[src/rtl/lfsr_pkg.sv]
// Shared definitions for the multi-channel LFSR pattern detector.
//   state_e     : run-control FSM encoding (IDLE / RUN / DONE)
//   PAT_DEFAULT : power-on pattern loaded into every channel
package lfsr_pkg;

  typedef enum logic [1:0] {
    ST_IDLE = 2'd0,
    ST_RUN  = 2'd1,
    ST_DONE = 2'd2
  } state_e;

  localparam logic [10:0] PAT_DEFAULT = 11'b11010101100;

endpackage

[src/rtl/pattern_channel.sv]
// One detector channel: programmable pattern/mask, masked compare, registered
// match pulse, saturating hit counter and first-hit timestamp capture.
// Ports:
//   clk, reset        : clock, asynchronous active-low reset
//   clear_i           : start of a new run, wipes the per-run results
//   eval_i            : the current sample is to be compared
//   slice_i           : compared slice of the LFSR state
//   idx_i             : sample index of the current sample
//   cfg_we_i          : load cfg_pattern_i / cfg_mask_i
//   match_o           : one-cycle pulse, cycle after a hit
//   counter_o         : saturating hit count
//   saturated_o       : sticky, counter reached all-ones
//   first_seen_o      : sticky, channel hit at least once this run
//   first_ts_o        : sample index of the first hit
module pattern_channel
  import lfsr_pkg::*;
#(
  parameter int PAT_W = 11,
  parameter int CNT_W = 13,
  parameter int TS_W  = 22
) (
  input  logic             clk,
  input  logic             reset,
  input  logic             clear_i,
  input  logic             eval_i,
  input  logic [PAT_W-1:0] slice_i,
  input  logic [TS_W-1:0]  idx_i,
  input  logic             cfg_we_i,
  input  logic [PAT_W-1:0] cfg_pattern_i,
  input  logic [PAT_W-1:0] cfg_mask_i,
  output logic             match_o,
  output logic [CNT_W-1:0] counter_o,
  output logic             saturated_o,
  output logic             first_seen_o,
  output logic [TS_W-1:0]  first_ts_o
);

  localparam logic [PAT_W-1:0] PAT_RST = PAT_W'(PAT_DEFAULT);

  function automatic logic [CNT_W-1:0] cnt_sat_inc(input logic [CNT_W-1:0] v);
    return (&v) ? v : v + CNT_W'(1);
  endfunction

  logic [PAT_W-1:0] pat_q, pat_d;
  logic [PAT_W-1:0] mask_q, mask_d;
  logic             match_q, match_d;
  logic [CNT_W-1:0] cnt_q, cnt_d;
  logic             sat_q, sat_d;
  logic             seen_q, seen_d;
  logic [TS_W-1:0]  ts_q, ts_d;
  logic             hit;

  always_comb begin
    pat_d   = pat_q;
    mask_d  = mask_q;
    cnt_d   = cnt_q;
    sat_d   = sat_q;
    seen_d  = seen_q;
    ts_d    = ts_q;
    // Mask bit 0 = don't care, so an all-zero mask hits every evaluated sample.
    hit     = eval_i && (((slice_i ^ pat_q) & mask_q) == '0);
    match_d = hit;

    if (cfg_we_i) begin
      pat_d  = cfg_pattern_i;
      mask_d = cfg_mask_i;
    end

    // clear and hit are mutually exclusive: clear only outside RUN, hit only in RUN.
    if (clear_i) begin
      cnt_d  = '0;
      sat_d  = 1'b0;
      seen_d = 1'b0;
      ts_d   = '0;
    end else if (hit) begin
      cnt_d = cnt_sat_inc(cnt_q);
      if (&cnt_d) sat_d = 1'b1;
      if (!seen_q) begin
        seen_d = 1'b1;
        ts_d   = idx_i;
      end
    end
  end

  always_ff @(posedge clk or negedge reset) begin
    if (!reset) begin
      pat_q   <= PAT_RST;
      mask_q  <= '1;
      match_q <= 1'b0;
      cnt_q   <= '0;
      sat_q   <= 1'b0;
      seen_q  <= 1'b0;
      ts_q    <= '0;
    end else begin
      pat_q   <= pat_d;
      mask_q  <= mask_d;
      match_q <= match_d;
      cnt_q   <= cnt_d;
      sat_q   <= sat_d;
      seen_q  <= seen_d;
      ts_q    <= ts_d;
    end
  end

  assign match_o      = match_q;
  assign counter_o    = cnt_q;
  assign saturated_o  = sat_q;
  assign first_seen_o = seen_q;
  assign first_ts_o   = ts_q;

endmodule

[src/rtl/multi_pattern_detector.sv]
// Multi-channel pattern detector that sits beside an LFSR core. Frames a run
// with start/stop/loop, tracks the sample index, and fans the compared slice
// out to NUM_CH independent pattern channels.
// Ports:
//   clk, reset            : clock, asynchronous active-low reset
//   lfsr, lfsr_valid      : LFSR state and its sample strobe
//   loop                  : LFSR back at its seed (ends the run after evaluation)
//   start, stop           : run control pulses
//   cfg_we/cfg_ch/cfg_pattern/cfg_mask : channel programming (IDLE/DONE only)
//   busy, done            : FSM in RUN / in DONE
//   match, counter, saturated, first_seen, first_ts : per-channel results
module multi_pattern_detector
  import lfsr_pkg::*;
#(
  parameter int LFSR_W = 22,
  parameter int PAT_W  = 11,
  parameter int OFFSET = 11,
  parameter int NUM_CH = 2,
  parameter int CNT_W  = 13,
  parameter int TS_W   = 22,
  localparam int CH_W  = (NUM_CH > 1) ? $clog2(NUM_CH) : 1
) (
  input  logic                    clk,
  input  logic                    reset,
  input  logic [LFSR_W-1:0]       lfsr,
  input  logic                    lfsr_valid,
  input  logic                    loop,
  input  logic                    start,
  input  logic                    stop,
  input  logic                    cfg_we,
  input  logic [CH_W-1:0]         cfg_ch,
  input  logic [PAT_W-1:0]        cfg_pattern,
  input  logic [PAT_W-1:0]        cfg_mask,
  output logic                    busy,
  output logic                    done,
  output logic [NUM_CH-1:0]       match,
  output logic [NUM_CH*CNT_W-1:0] counter,
  output logic [NUM_CH-1:0]       saturated,
  output logic [NUM_CH-1:0]       first_seen,
  output logic [NUM_CH*TS_W-1:0]  first_ts
);

  function automatic logic [TS_W-1:0] idx_sat_inc(input logic [TS_W-1:0] v);
    return (&v) ? v : v + TS_W'(1);
  endfunction

  state_e           state_q, state_d;
  logic [TS_W-1:0]  idx_q, idx_d;
  logic             run_clear;
  logic             eval;
  logic             cfg_ok;
  logic [PAT_W-1:0] slice;
  logic             unused_lfsr_bits;

  assign slice            = lfsr[OFFSET +: PAT_W];
  assign unused_lfsr_bits = ^lfsr;

  // A start outside RUN both enters RUN and wipes the previous run's results.
  assign run_clear = start && (state_q != ST_RUN);
  // stop wins over the sample presented in the same cycle.
  assign eval      = (state_q == ST_RUN) && lfsr_valid && !stop;
  assign cfg_ok    = cfg_we && (state_q != ST_RUN);

  always_comb begin
    state_d = state_q;
    idx_d   = idx_q;
    unique case (state_q)
      ST_IDLE: if (start) state_d = ST_RUN;
      ST_RUN:  if (stop || (lfsr_valid && loop)) state_d = ST_DONE;
      ST_DONE: if (start) state_d = ST_RUN;
      default: state_d = ST_IDLE;
    endcase

    if (run_clear)  idx_d = '0;
    else if (eval)  idx_d = idx_sat_inc(idx_q);
  end

  always_ff @(posedge clk or negedge reset) begin
    if (!reset) begin
      state_q <= ST_IDLE;
      idx_q   <= '0;
    end else begin
      state_q <= state_d;
      idx_q   <= idx_d;
    end
  end

  assign busy = (state_q == ST_RUN);
  assign done = (state_q == ST_DONE);

  for (genvar i = 0; i < NUM_CH; i++) begin : g_ch
    logic ch_we;
    // Out-of-range cfg_ch values match no channel and are dropped.
    assign ch_we = cfg_ok && (cfg_ch == CH_W'(i));

    pattern_channel #(
      .PAT_W (PAT_W),
      .CNT_W (CNT_W),
      .TS_W  (TS_W)
    ) u_ch (
      .clk           (clk),
      .reset         (reset),
      .clear_i       (run_clear),
      .eval_i        (eval),
      .slice_i       (slice),
      .idx_i         (idx_q),
      .cfg_we_i      (ch_we),
      .cfg_pattern_i (cfg_pattern),
      .cfg_mask_i    (cfg_mask),
      .match_o       (match[i]),
      .counter_o     (counter[i*CNT_W +: CNT_W]),
      .saturated_o   (saturated[i]),
      .first_seen_o  (first_seen[i]),
      .first_ts_o    (first_ts[i*TS_W +: TS_W])
    );
  end

endmodule

[config.mk]
export PLATFORM = ihp-sg13g2
export DESIGN_NAME = multi_pattern_detector
export DESIGN_NICKNAME = d
export VERILOG_FILES = /design/src/rtl/lfsr_pkg.sv /design/src/rtl/pattern_channel.sv /design/src/rtl/multi_pattern_detector.sv
export SDC_FILE = /design/constraint.sdc
export NUM_CORES = 1
export LEC_CHECK = 0
export BUFFER_PORTS_ARGS = -buffer_cell sg13g2_buf_2
export CAP_MARGIN = 20
export CORE_MARGIN = 18
export CORE_UTILIZATION = 50
export CTS_BUF_LIST = sg13g2_buf_16
export DETAILED_ROUTE_END_ITERATION = 10
export GPL_TIMING_DRIVEN = 0
export MAX_ROUTING_LAYER = Metal4
export PLACE_DENSITY_LB_ADDON = 0.1
export SLEW_MARGIN = 40
export SYNTH_ARGS = -nofsm -noshare
export SYNTH_HDL_FRONTEND = slang
export SYNTH_HIERARCHICAL = 1
export SYNTH_SLANG_ARGS = --single-unit
[constraint.sdc]
create_clock -name clk -period 4.75 [get_ports clk]
set_clock_uncertainty 0.05 [all_clocks]
set_input_delay 1.1875 -clock clk [delete_from_list [all_inputs] [get_ports clk]]
set_output_delay 1.1875 -clock clk [all_outputs]
set_load 0.02 [all_outputs]
==> results of run 1 <==
cells in the mapped netlist:
library cell  number  area share (%)
nor3_1             5            0.34
nor2b_1           96             6.5
nand2b_1           5            0.34
nand4_1           28             2.3
nand3b_1           5            0.47
nand2b_2           1            0.11
nor2_2             4            0.33
nand2_2            3            0.24
buf_2              9            0.61
inv_4              1           0.081
o21ai_1           21             1.4
a21o_1             6            0.57
nand2_1           11            0.60
nor4_1             5            0.41
dfrbpq_1         144              53
xnor2_1           14             1.5
mux2_2             4            0.60
and4_2             1            0.12
inv_1             58             2.4
a21oi_1           60             4.1
or3_1              2            0.19
nand3_1           27             1.8
or2_1              1           0.068
buf_8              8             1.4
a221oi_1          19             2.1
a21oi_2            1            0.11
a21o_2             1            0.11
and2_1            16             1.1
nor3_2             3            0.37
or4_2              1            0.12
or3_2              1            0.11
and3_1            21             2.0
nor2_1            43             2.3
xor2_1            11             1.2
a22oi_1           13             1.1
buf_1             28             1.5
mux2_1            56             7.6
and4_1            10             1.1
metal layers:
| layer | GRT usage (%) | vias up | routed length, µm |
|---|---|---|---|
| Metal5 | - | - | 0 |
| Metal4 | 0.190 | 0 | 969 |
| Metal3 | 16.2 | 159 | 13600 |
| Metal2 | 24.3 | 2944 | 14800 |
| Metal1 | - | 3176 | - |
sequential cells by signal, summed over array words and instances, names as in the netlist:
register                count
state_q                     2
g_ch.u_ch/match_o           2
g_ch.u_ch/first_ts_o       44
g_ch.u_ch/first_seen_o      2
g_ch.u_ch/counter_o        26
g_ch.u_ch/pat_q            22
idx_q                      22
g_ch.u_ch/saturated_o       2
g_ch.u_ch/mask_q           22
report_power, final:
group,total (mW),internal (mW),switching (mW)
clock network,2.02,1.50,0.520
logic,0.329,0.129,0.200
registers,1.81,1.77,0.0432
cell type report:
| class | count | area share [%] |
|---|---|---|
| Sequential cell | 144 | 40.9 |
| Multi-Input combinational cell | 495 | 32.0 |
| Clock buffer | 49 | 12.9 |
| Timing Repair Buffer | 187 | 9.11 |
| Buffer | 45 | 2.75 |
| Inverter | 59 | 1.89 |
| Clock inverter | 16 | 0.505 |
how the worst max path moves through the flow:
stage | to | cells after the start
floorplan | g_ch[0].u_ch/first_ts_o[10] | 10
CTS | g_ch[1].u_ch/first_ts_o[16] | 13
finish | g_ch[1].u_ch/first_ts_o[16] | 13
global route | g_ch[1].u_ch/first_ts_o[16] | 13
detailed placement | g_ch[1].u_ch/first_ts_o[16] | 13
global placement | g_ch[1].u_ch/counter_o[7] | 1
logic make-up after synthesis:
kind of cell / after synthesis
AND/OR/NAND/NOR: 289
AO/OA/AOI/OAI: 121
flip-flops: 144
XOR/XNOR: 25
multiplexers: 60
buffers and inverters: 104
per-stage QoR:
| stage | cells | cell area [µm²] | util (%) | hold WS, ps |
|---|---|---|---|---|
| 6_report | 995 | 17300 | 65.0 | 240 |
| 5_1_grt | 995 | 17300 | 65.0 | 259 |
| 4_1_cts | 995 | 17300 | 65.0 | 241 |
| 3_5_place_dp | 930 | 14900 | 56.3 | 234 |
| 3_3_place_gp | 861 | 14400 | 54.4 | 245 |
| 2_1_floorplan | 743 | 13400 | - | 231 |
cell usage in the layout, fill, tap and decap left out, types with 2 or more instances in the layout:
master	instances
dfrbpq_1	144
buf_2	127
buf_1	97
nor2b_1	96
inv_1	74
a21oi_1	60
mux2_1	56
buf_16	49
nor2_1	43
nand4_1	28
nand3_1	27
and3_1	21
o21ai_1	21
a221oi_1	19
and2_1	16
xnor2_1	14
a22oi_1	13
nand2_1	11
xor2_1	11
and4_1	10
buf_8	8
a21o_1	6
nor3_1	5
nand3b_1	5
nor4_1	5
nand2b_1	5
nor2_2	4
mux2_2	4
nand2_2	3
nor3_2	3
or3_1	2
critical path, cell delays in order:
cell and delay (ps):
buf_2 60, nor2b_1 110, nand2_2 150, inv_1 90, buf_2 110, buf_1 190
inv_1 60, a21oi_1 120, nand4_1 270, nor3_2 290, buf_8 150, buf_1 240
mux2_1 230
==> key figures, run 1 <==
Global routing
  • Total GRT Usage: between 10% and 20%
  • Initial antenna violation count: 0
  • First-pass GRT wire length: roughly 46000 µm
  • Largest net degree at the start of global routing: 17
  • GRT overflow: 0
  • Vias in the first global route: around 6500

Timing
  • Hold Violations, Final: 0
  • Final setup TNS: 0 ps
  • Worst-margin pin slew: about 280 ps
  • Post-route setup slack: ~1600 ps
  • RSZ-0062 raised after global routing: no
  • Final Max Tran Viols: 0
  • Setup Viol. Count Final: 0
  • Fmax: 0.318 GHz
  • Fin crit period: between 3000 and 4000 ps
  • Slew margin rel.: 88.8%
  • Max-fanout violation count: 1
  • Fin crit share: between 60% and 70%

Drt
  • DR vias: roughly 6300
  • # DRC: 0
  • Drt pass-1 iters: 5
  • Wirelength per Cell: between 20 and 30 µm
  • Final WL: 29300 µm
  • Via-to-Cell Ratio: about 6.3
  • DRT iter0 DRCs: slightly below 400
  • Antenna Nets Post-Route: 0

Power
  • Maximum VDD drop: 6470 µV
  • Total design power: between 4 and 5 mW
  • Leakage power: a little over 700 nW
  • PwrDens: around 240 nW/µm²

Synth
  • Xor/xnor share of the synthesized area: 2.71%
  • Syn_area_per_cell: 18.0 µm²
  • Main combinational cell family by area after synthesis: simple AND/OR/NAND/NOR gates
  • Unique masters post-synth: 38
  • Post-synthesis simple-gate area fraction: between 20% and 30%
  • Sequential area share after synthesis: 52.8%
  • Synth Instances: ~740
  • Compound-Gate Fraction of Synth Area: about a tenth
  • Synthesized Nets: between 700 and 800
  • YS warnings: 5
  • Seq cells post-synth: roughly 140
  • Mapped Area: between 10000 and 15000 µm²
  • Multiplexer share of the synthesized area: under 10%

Critical path
  • FF-to-FF Start: state_q[1]
  • CP startpoint kind: input port
  • Reg2Reg Depth: 13
  • Worst Path Required: 4860 ps
  • Critical path class: in2reg
  • Worst EP arrival: 3260 ps
  • Crit end category: flip-flop
  • Flop-to-flop setup slack: approximately 2300 ps
  • Crit-path max FO: 8
  • Crit path from: lfsr_valid
  • FF-to-FF End: g_ch[1].u_ch/first_ts_o[16]

Finish
  • Nets: 1033
  • Ant diodes: 0
  • Storage cell area: 7050 µm²
  • Layout area overhead: 29.0%
  • Number of fill cells: roughly 1300
  • Share of cells above drive strength 1: 20.6%
  • Footprint of the multi-input gates: 5520 µm²

Clock tree
  • Clock slew seen by the registers of the worst setup and hold paths: approximately 20 ps
  • Worst-Skew Late Latency: roughly 290 ps
  • CTS Hold Bufs: 0
  • Clk buf depth: 3
  • Setup bufs post-CTS: 0
  • CTS Buf Count: 49
  • Root buffer cell: buf_16
  • CTS tree: built
  • CTS sink count: approximately 140
  • H-tree levels: 5
  • Post-cts resize count: 0

Floorplanning
  • Core area: 26500 µm²
  • Initial core utilization: 50.4%
  • Die X: between 150 and 200 µm
  • I/O pins: 130
  • Die ar.: around 40000 µm²
  • Die Span Y: ~200 µm
  • N_taps: 0
  • Row count: 43

Flow run
  • Max-cap violations: 0

Place
  • GPL Wtd Cong: 0.644
  • Place WS: 1280 ps
  • HPWL Detailed: between 20000 and 25000 µm
  • IO buf count: roughly 120

Min path
  • Cell depth of the worst hold path: 1
  • Hold Path Origin: idx_q[0]
  • Worst min path class: reg2reg
  • Hold Path Sink: idx_q[0]

Status
  • Violated checks: fanout limit
  • Status: finished with violations
No activity file was read; power rests on OpenSTA's default activity.
==> run 2, diff against run 1 <==
- clock period: 4.75 -> 2.8 ns (I/O delays scaled with it)
==> run 2 against run 1 <==
The flow still finishes with violations (fanout limit). Die area unchanged. Hold slack about the same. Sequential cell count is the same. First-iteration DRC count is 0.77% higher. Global-route usage is the same. Power up 70%. Utilization is 0.089 points higher. Critical path depth unchanged. Sequential power up 70%. Setup slack lost 1400 ps. Cell count increased by 0.30%.
==> key figures, run 2 (same netlist as run 1, synthesis figures left out) <==
Power
  • Sw Ratio: between 10% and 20%
  • Switch Pwr: 1.29 mW
  • Sequential share of power: between 40% and 50%
  • Maximum VDD drop: 11000 µV
  • Internal Pwr Total: between 5 and 6 mW
  • Clock network power share: 48.5%
  • PwrDens: between 400 and 500 nW/µm²
  • Total design power: just over 7 mW
  • Leakage power: just over 700 nW
  • Comb power frac: 7.9%

Timing
  • Final Max Tran Viols: 0
  • Setup Viol. Count Final: 0
  • Max-fanout violation count: 1
  • Final setup TNS: 0 ps
  • Slew margin rel.: slightly below 90%
  • Fmax: around 0.38 GHz
  • Worst-margin pin slew: 280 ps
  • Final hold slack: roughly 240 ps
  • Hold Violations, Final: 0
  • Fin crit share: slightly above 90%
  • RSZ-0062 raised after global routing: no
  • Fin crit period: 2610 ps

Floorplanning
  • Initial core utilization: 50.4%
  • Die ar.: 39800 µm²
  • N_taps: 0
  • Core area: about 27000 µm²
  • I/O pins: 130
  • Die X: ~200 µm
  • Row count: between 40 and 50
  • Die Span Y: between 150 and 200 µm

Finish
  • Most frequent cells in the layout: 144 x dfrbpq_1, 128 x buf_2, 99 x buf_1, 96 x nor2b_1, 74 x inv_1
  • Share of cells above drive strength 1: 20.6%
  • Max reg flops: 44
  • Final Util: 65.1%
  • Ant diodes: 0
  • Footprint of the multi-input gates: about 5500 µm²
  • Nets: between 1000 and 1500
  • Number of fill cells: between 1000 and 1500
  • Design area: between 15000 and 20000 µm²
  • Most common cell after layout, fill and taps aside: dfrbpq_1
  • Storage cell area: around 7100 µm²
  • Layout area overhead: 29.2%

Critical path
  • Peak per-stage delay on the critical path: 290 ps
  • Worst path buffer plus inverter count: 7
  • Critical path cell sequence: buf_2 -> nor2b_1 -> nand2_2 -> inv_1 -> buf_2 -> buf_1 -> inv_1 -> a21oi_1 -> nand4_1 -> nor3_2 -> buf_8 -> buf_1 -> mux2_1
  • CP max-delay cell: nor3_2
  • Cell family with most CP delay: buffers and inverters
  • CP Depth: 13
  • Worst EP arrival: approximately 2700 ps
  • Reg2Reg Depth: 13
  • CP startpoint kind: input port
  • Crit end category: flip-flop
  • Critical path class: in2reg
  • Worst Path Required: around 2900 ps
  • Crit-path max FO: 8

Global routing
  • Largest net degree at the start of global routing: 17
  • Initial antenna violation count: 0
  • Total GRT Usage: about 14%
  • GRT overflow: 0
  • First-pass GRT wire length: 45500 µm
  • Vias in the first global route: 6472

Status
  • Violated checks: fanout limit
  • Status: finished with violations

Clock tree
  • CTS Buf Count: 49
  • Clock slew seen by the registers of the worst setup and hold paths: ~20 ps
  • CTS sink count: approximately 140
  • Clk buf depth: 3
  • H-tree levels: 5
  • Post-cts resize count: 0
  • Setup bufs post-CTS: 0
  • CTS Hold Bufs: 0
  • CTS tree: built
  • Worst-Skew Late Latency: between 200 and 300 ps
  • Root buffer cell: buf_16

Drt
  • DRT iter0 DRCs: 393
  • Metal4 WL: approximately 900 µm
  • Via-to-Cell Ratio: between 6 and 7
  • Drt pass-1 iters: 5
  • Metal2 wire length: roughly 15000 µm
  • Routed wl Metal3: between 10000 and 15000 µm
  • Antenna Nets Post-Route: 0
  • Final WL: slightly below 30000 µm
  • DR vias: approximately 6300
  • # DRC: 0
  • Wirelength per Cell: 29.4 µm

Place
  • Placed instance area: approximately 15000 µm²
  • HPWL Detailed: between 20000 and 25000 µm
  • IO buf count: about 120
  • GPL Wtd Cong: ~0.64

Min path
  • Cell depth of the worst hold path: 1
  • Worst min path class: reg2reg

Flow run
  • Max-cap violations: 0
[run 2: cell count changes in the layout (fill, tap and decap cells not counted)]
| cell | before | now |
|---|---|---|
| buf_2 | 127 | 128 |
| buf_1 | 97 | 99 |
[run 2: area by class of cell]
cell class | count | area share (%)
clock buffers | 49 | 12.9
plain buffers | 45 | 2.74
repair buffers | 190 | 9.23
inverters | 59 | 1.89
flip-flops and latches | 144 | 40.8
clock inverters | 16 | 0.504
multi-input cells | 495 | 31.9
[run 2: layer usage]
layer / vias to the layer above / GRT usage (%) / share of wire [%]
Metal2: 2974 / 24.3 / 51
Metal3: 155 / 16.2 / 46
Metal5: - / - / 0
Metal1: 3184 / - / -
Metal4: 0 / 0.190 / 3.1
[run 2: worst paths after layout]
kind,end,slack [ps],start
worst max register to register,g_ch[0].u_ch/first_ts_o[1],410,state_q[1]
worst max-delay path,g_ch[0].u_ch/first_ts_o[1],190,lfsr_valid
min in group asynchronous,g_ch[1].u_ch/counter_o[0],900,reset
max in group asynchronous,g_ch[0].u_ch/first_ts_o[15],1390,reset
worst min-delay path,idx_q[0],240,idx_q[0]
worst min register to register,idx_q[0],240,idx_q[0]
[run 2: stage by stage]
stage,setup WS (ps),std cells
finish,188,998
global route,5.88,998
CTS,124,995
detailed placement,-181,930
global placement,46.6,861
floorplan,727,743
[run 2: power by group through the flow]
stage	logic (mW)	registers, mW	clock network, mW
final	0.558	3.08	3.43
after global placement	0.496	3.10	0
after CTS	0.558	3.08	3.45
after detailed placement	0.555	3.09	0
after global routing	0.622	3.09	3.55
after floorplan	0.342	3.08	0
==> run 3, diff against run 2 <==
- CORE_ASPECT_RATIO: not set -> 1.1
- SLEW_MARGIN: 40 -> 10
==> run 3 against run 2 <==
The flow still finishes with violations (fanout limit). Largest cell class unchanged. First-iteration DRC count grew 15%. Hold slack gained 14 ps. Sequential cell count is the same. Critical path depth grew 1. Combinational power grew 2%. Via count grew 1.4%. Critical path type unchanged. Routed wire length grew 2.6%. Die area is essentially flat. Register-to-register slack is essentially flat. Utilization grew 0.35 points.
==> key figures, run 3 (same netlist as run 1, synthesis figures left out) <==
Floorplanning
  • Die X: between 150 and 200 µm
  • Die Span Y: 208 µm
  • Initial core utilization: a little over 50%
  • Core area: between 20000 and 30000 µm²
  • Die ar.: about 40000 µm²
  • Row count: 45
  • I/O pins: 130
  • N_taps: 0

Clock tree
  • Clk buf depth: 3
  • CTS Hold Bufs: 0
  • H-tree levels: 5
  • CTS sink count: about 140
  • Clock slew seen by the registers of the worst setup and hold paths: 20 ps
  • CTS tree: built
  • Root buffer cell: buf_16
  • Worst-Skew Late Latency: slightly below 300 ps
  • Post-cts resize count: 0
  • CTS Buf Count: ~50

Timing
  • Hold Violations, Final: 0
  • Final hold slack: around 250 ps
  • Max-fanout violation count: 1
  • Fin crit period: roughly 2600 ps
  • Slew margin rel.: slightly below 90%
  • Final Max Tran Viols: 0
  • Fin crit share: a little over nine tenths
  • Fmax: 0.381 GHz
  • Worst-margin pin slew: roughly 280 ps
  • RSZ-0062 raised after global routing: no
  • Setup Viol. Count Final: 0
  • Post-route setup slack: 178 ps

Finish
  • Ant diodes: 0
  • Layout area overhead: 29.5%
  • Share of cells above drive strength 1: around a fifth
  • Most frequent cells in the layout: 144 x dfrbpq_1, 127 x buf_2, 100 x buf_1, 96 x nor2b_1, 74 x inv_1
  • Nets: 1038
  • Number of fill cells: 1247
  • Storage cell area: approximately 7100 µm²
  • Final Util: between 60% and 70%
  • Footprint of the multi-input gates: approximately 5500 µm²
  • Max reg flops: 44
  • Most common cell after layout, fill and taps aside: dfrbpq_1

Critical path
  • Worst Path Required: approximately 2900 ps
  • Worst EP arrival: between 2000 and 3000 ps
  • Peak per-stage delay on the critical path: around 280 ps
  • Critical path class: in2reg
  • Crit-path max FO: 8
  • Crit end category: flip-flop
  • CP max-delay cell: nand4_1
  • CP startpoint kind: input port
  • Critical path cell sequence: buf_2 -> nor2b_1 -> nand2_2 -> inv_1 -> buf_2 -> buf_1 -> inv_1 -> a21oi_1 -> nand4_1 -> nor3_2 -> buf_8 -> buf_8 -> buf_1 -> mux2_1

Place
  • IO buf count: about 120
  • GPL Wtd Cong: approximately 0.67
  • HPWL Detailed: 22600 µm
  • Place WS: -261 ps

Global routing
  • Vias in the first global route: approximately 6700
  • Largest net degree at the start of global routing: 17
  • First-pass GRT wire length: about 47000 µm
  • Total GRT Usage: 14.1%
  • Initial antenna violation count: 0
  • GRT overflow: 0

Drt
  • Final WL: approximately 30000 µm
  • Drt pass-1 iters: 4
  • Antenna Nets Post-Route: 0
  • DRT iter0 DRCs: 451
  • # DRC: 0
  • Wirelength per Cell: around 30 µm
  • Via-to-Cell Ratio: approximately 6.4
  • DR vias: approximately 6400

Flow run
  • Max-cap violations: 0

Power
  • PwrDens: about 410 nW/µm²
  • Sequential share of power: a little over two fifths
  • Internal Pwr Total: ~5.8 mW
  • Sw Ratio: 18.6%
  • Leakage power: between 700 and 800 nW
  • Switch Pwr: about 1.3 mW
  • Clock network power share: approximately 49%
  • Maximum VDD drop: between 10000 and 15000 µV
  • Comb power frac: under 10%

Status
  • Violated checks: fanout limit
  • Status: finished with violations

Min path
  • Worst min path class: reg2reg
-- run 3: changes by cell type in the layout (fill, tap and decap cells not counted), sizes merged --
cell	previous run	this run
buf	284	286
-- run 3: worst max-delay path: cells and delay by family --
family / cells / cell delay, ps
and+or+nand+nor: 4 / 700
buffers and inverters: 8 / 970
AOI/OAI and AO/OA: 1 / 120
muxes: 1 / 220
-- run 3: final cells by class --
| class | count | share of cell area [%] |
|---|---|---|
| inverters | 59 | 1.89 |
| clock inverters | 16 | 0.503 |
| clock buffers | 49 | 12.8 |
| plain buffers | 45 | 2.73 |
| repair buffers | 192 | 9.47 |
| multi-input cells | 495 | 31.8 |
| flip-flops and latches | 144 | 40.7 |
-- run 3: per-stage QoR --
stage	std cells	TNS [ps]	instance area (µm²)	total power, mW
6_report	1000	0	17300	7.09
3_3_place_gp	861	0	14400	3.60
2_1_floorplan	743	0	13400	3.42
5_1_grt	1000	0	17300	7.29
4_1_cts	995	0	17300	7.11
3_5_place_dp	930	-6890	14900	3.65
-- run 3: worst paths after layout --
check | slack [ps] | start | end | cells after the start
worst max-delay path | 180 | lfsr_valid | g_ch[1].u_ch/first_ts_o[7] | 14
worst min-delay path | 250 | g_ch[1].u_ch/mask_q[2] | g_ch[1].u_ch/mask_q[2] | 2
worst max register to register | 420 | state_q[1] | g_ch[1].u_ch/first_ts_o[7] | 14
worst min register to register | 250 | g_ch[1].u_ch/mask_q[2] | g_ch[1].u_ch/mask_q[2] | 2
max in group asynchronous | 1190 | reset | g_ch[0].u_ch/mask_q[1] | 5
min in group asynchronous | 890 | reset | idx_q[19] | 3
-- run 3: power by group through the flow --
stage	registers (mW)	clock network, mW	logic, mW
after detailed placement	3.09	0	0.555
after global placement	3.10	0	0.497
after global routing	3.09	3.57	0.625
final	3.08	3.45	0.567
after floorplan	3.08	0	0.342
after CTS	3.08	3.47	0.561
-- run 3: metal layers --
metal   up-vias  part of all wire [%]  track usage (%)  wire length (µm)
Metal1     3198                     -                -                 -
Metal2     3013                    51             25.1             15300
Metal3      191                    46             16.5             13900
Metal4        0                   3.3            0.135               987
Metal5        -                     0                -                 0
-- run 3: timing repair --
item	4_1_cts	5_1_grt
endpoints found under the hold margin	0	0
setup buffers	0	4
setup endpoints to repair	0	32
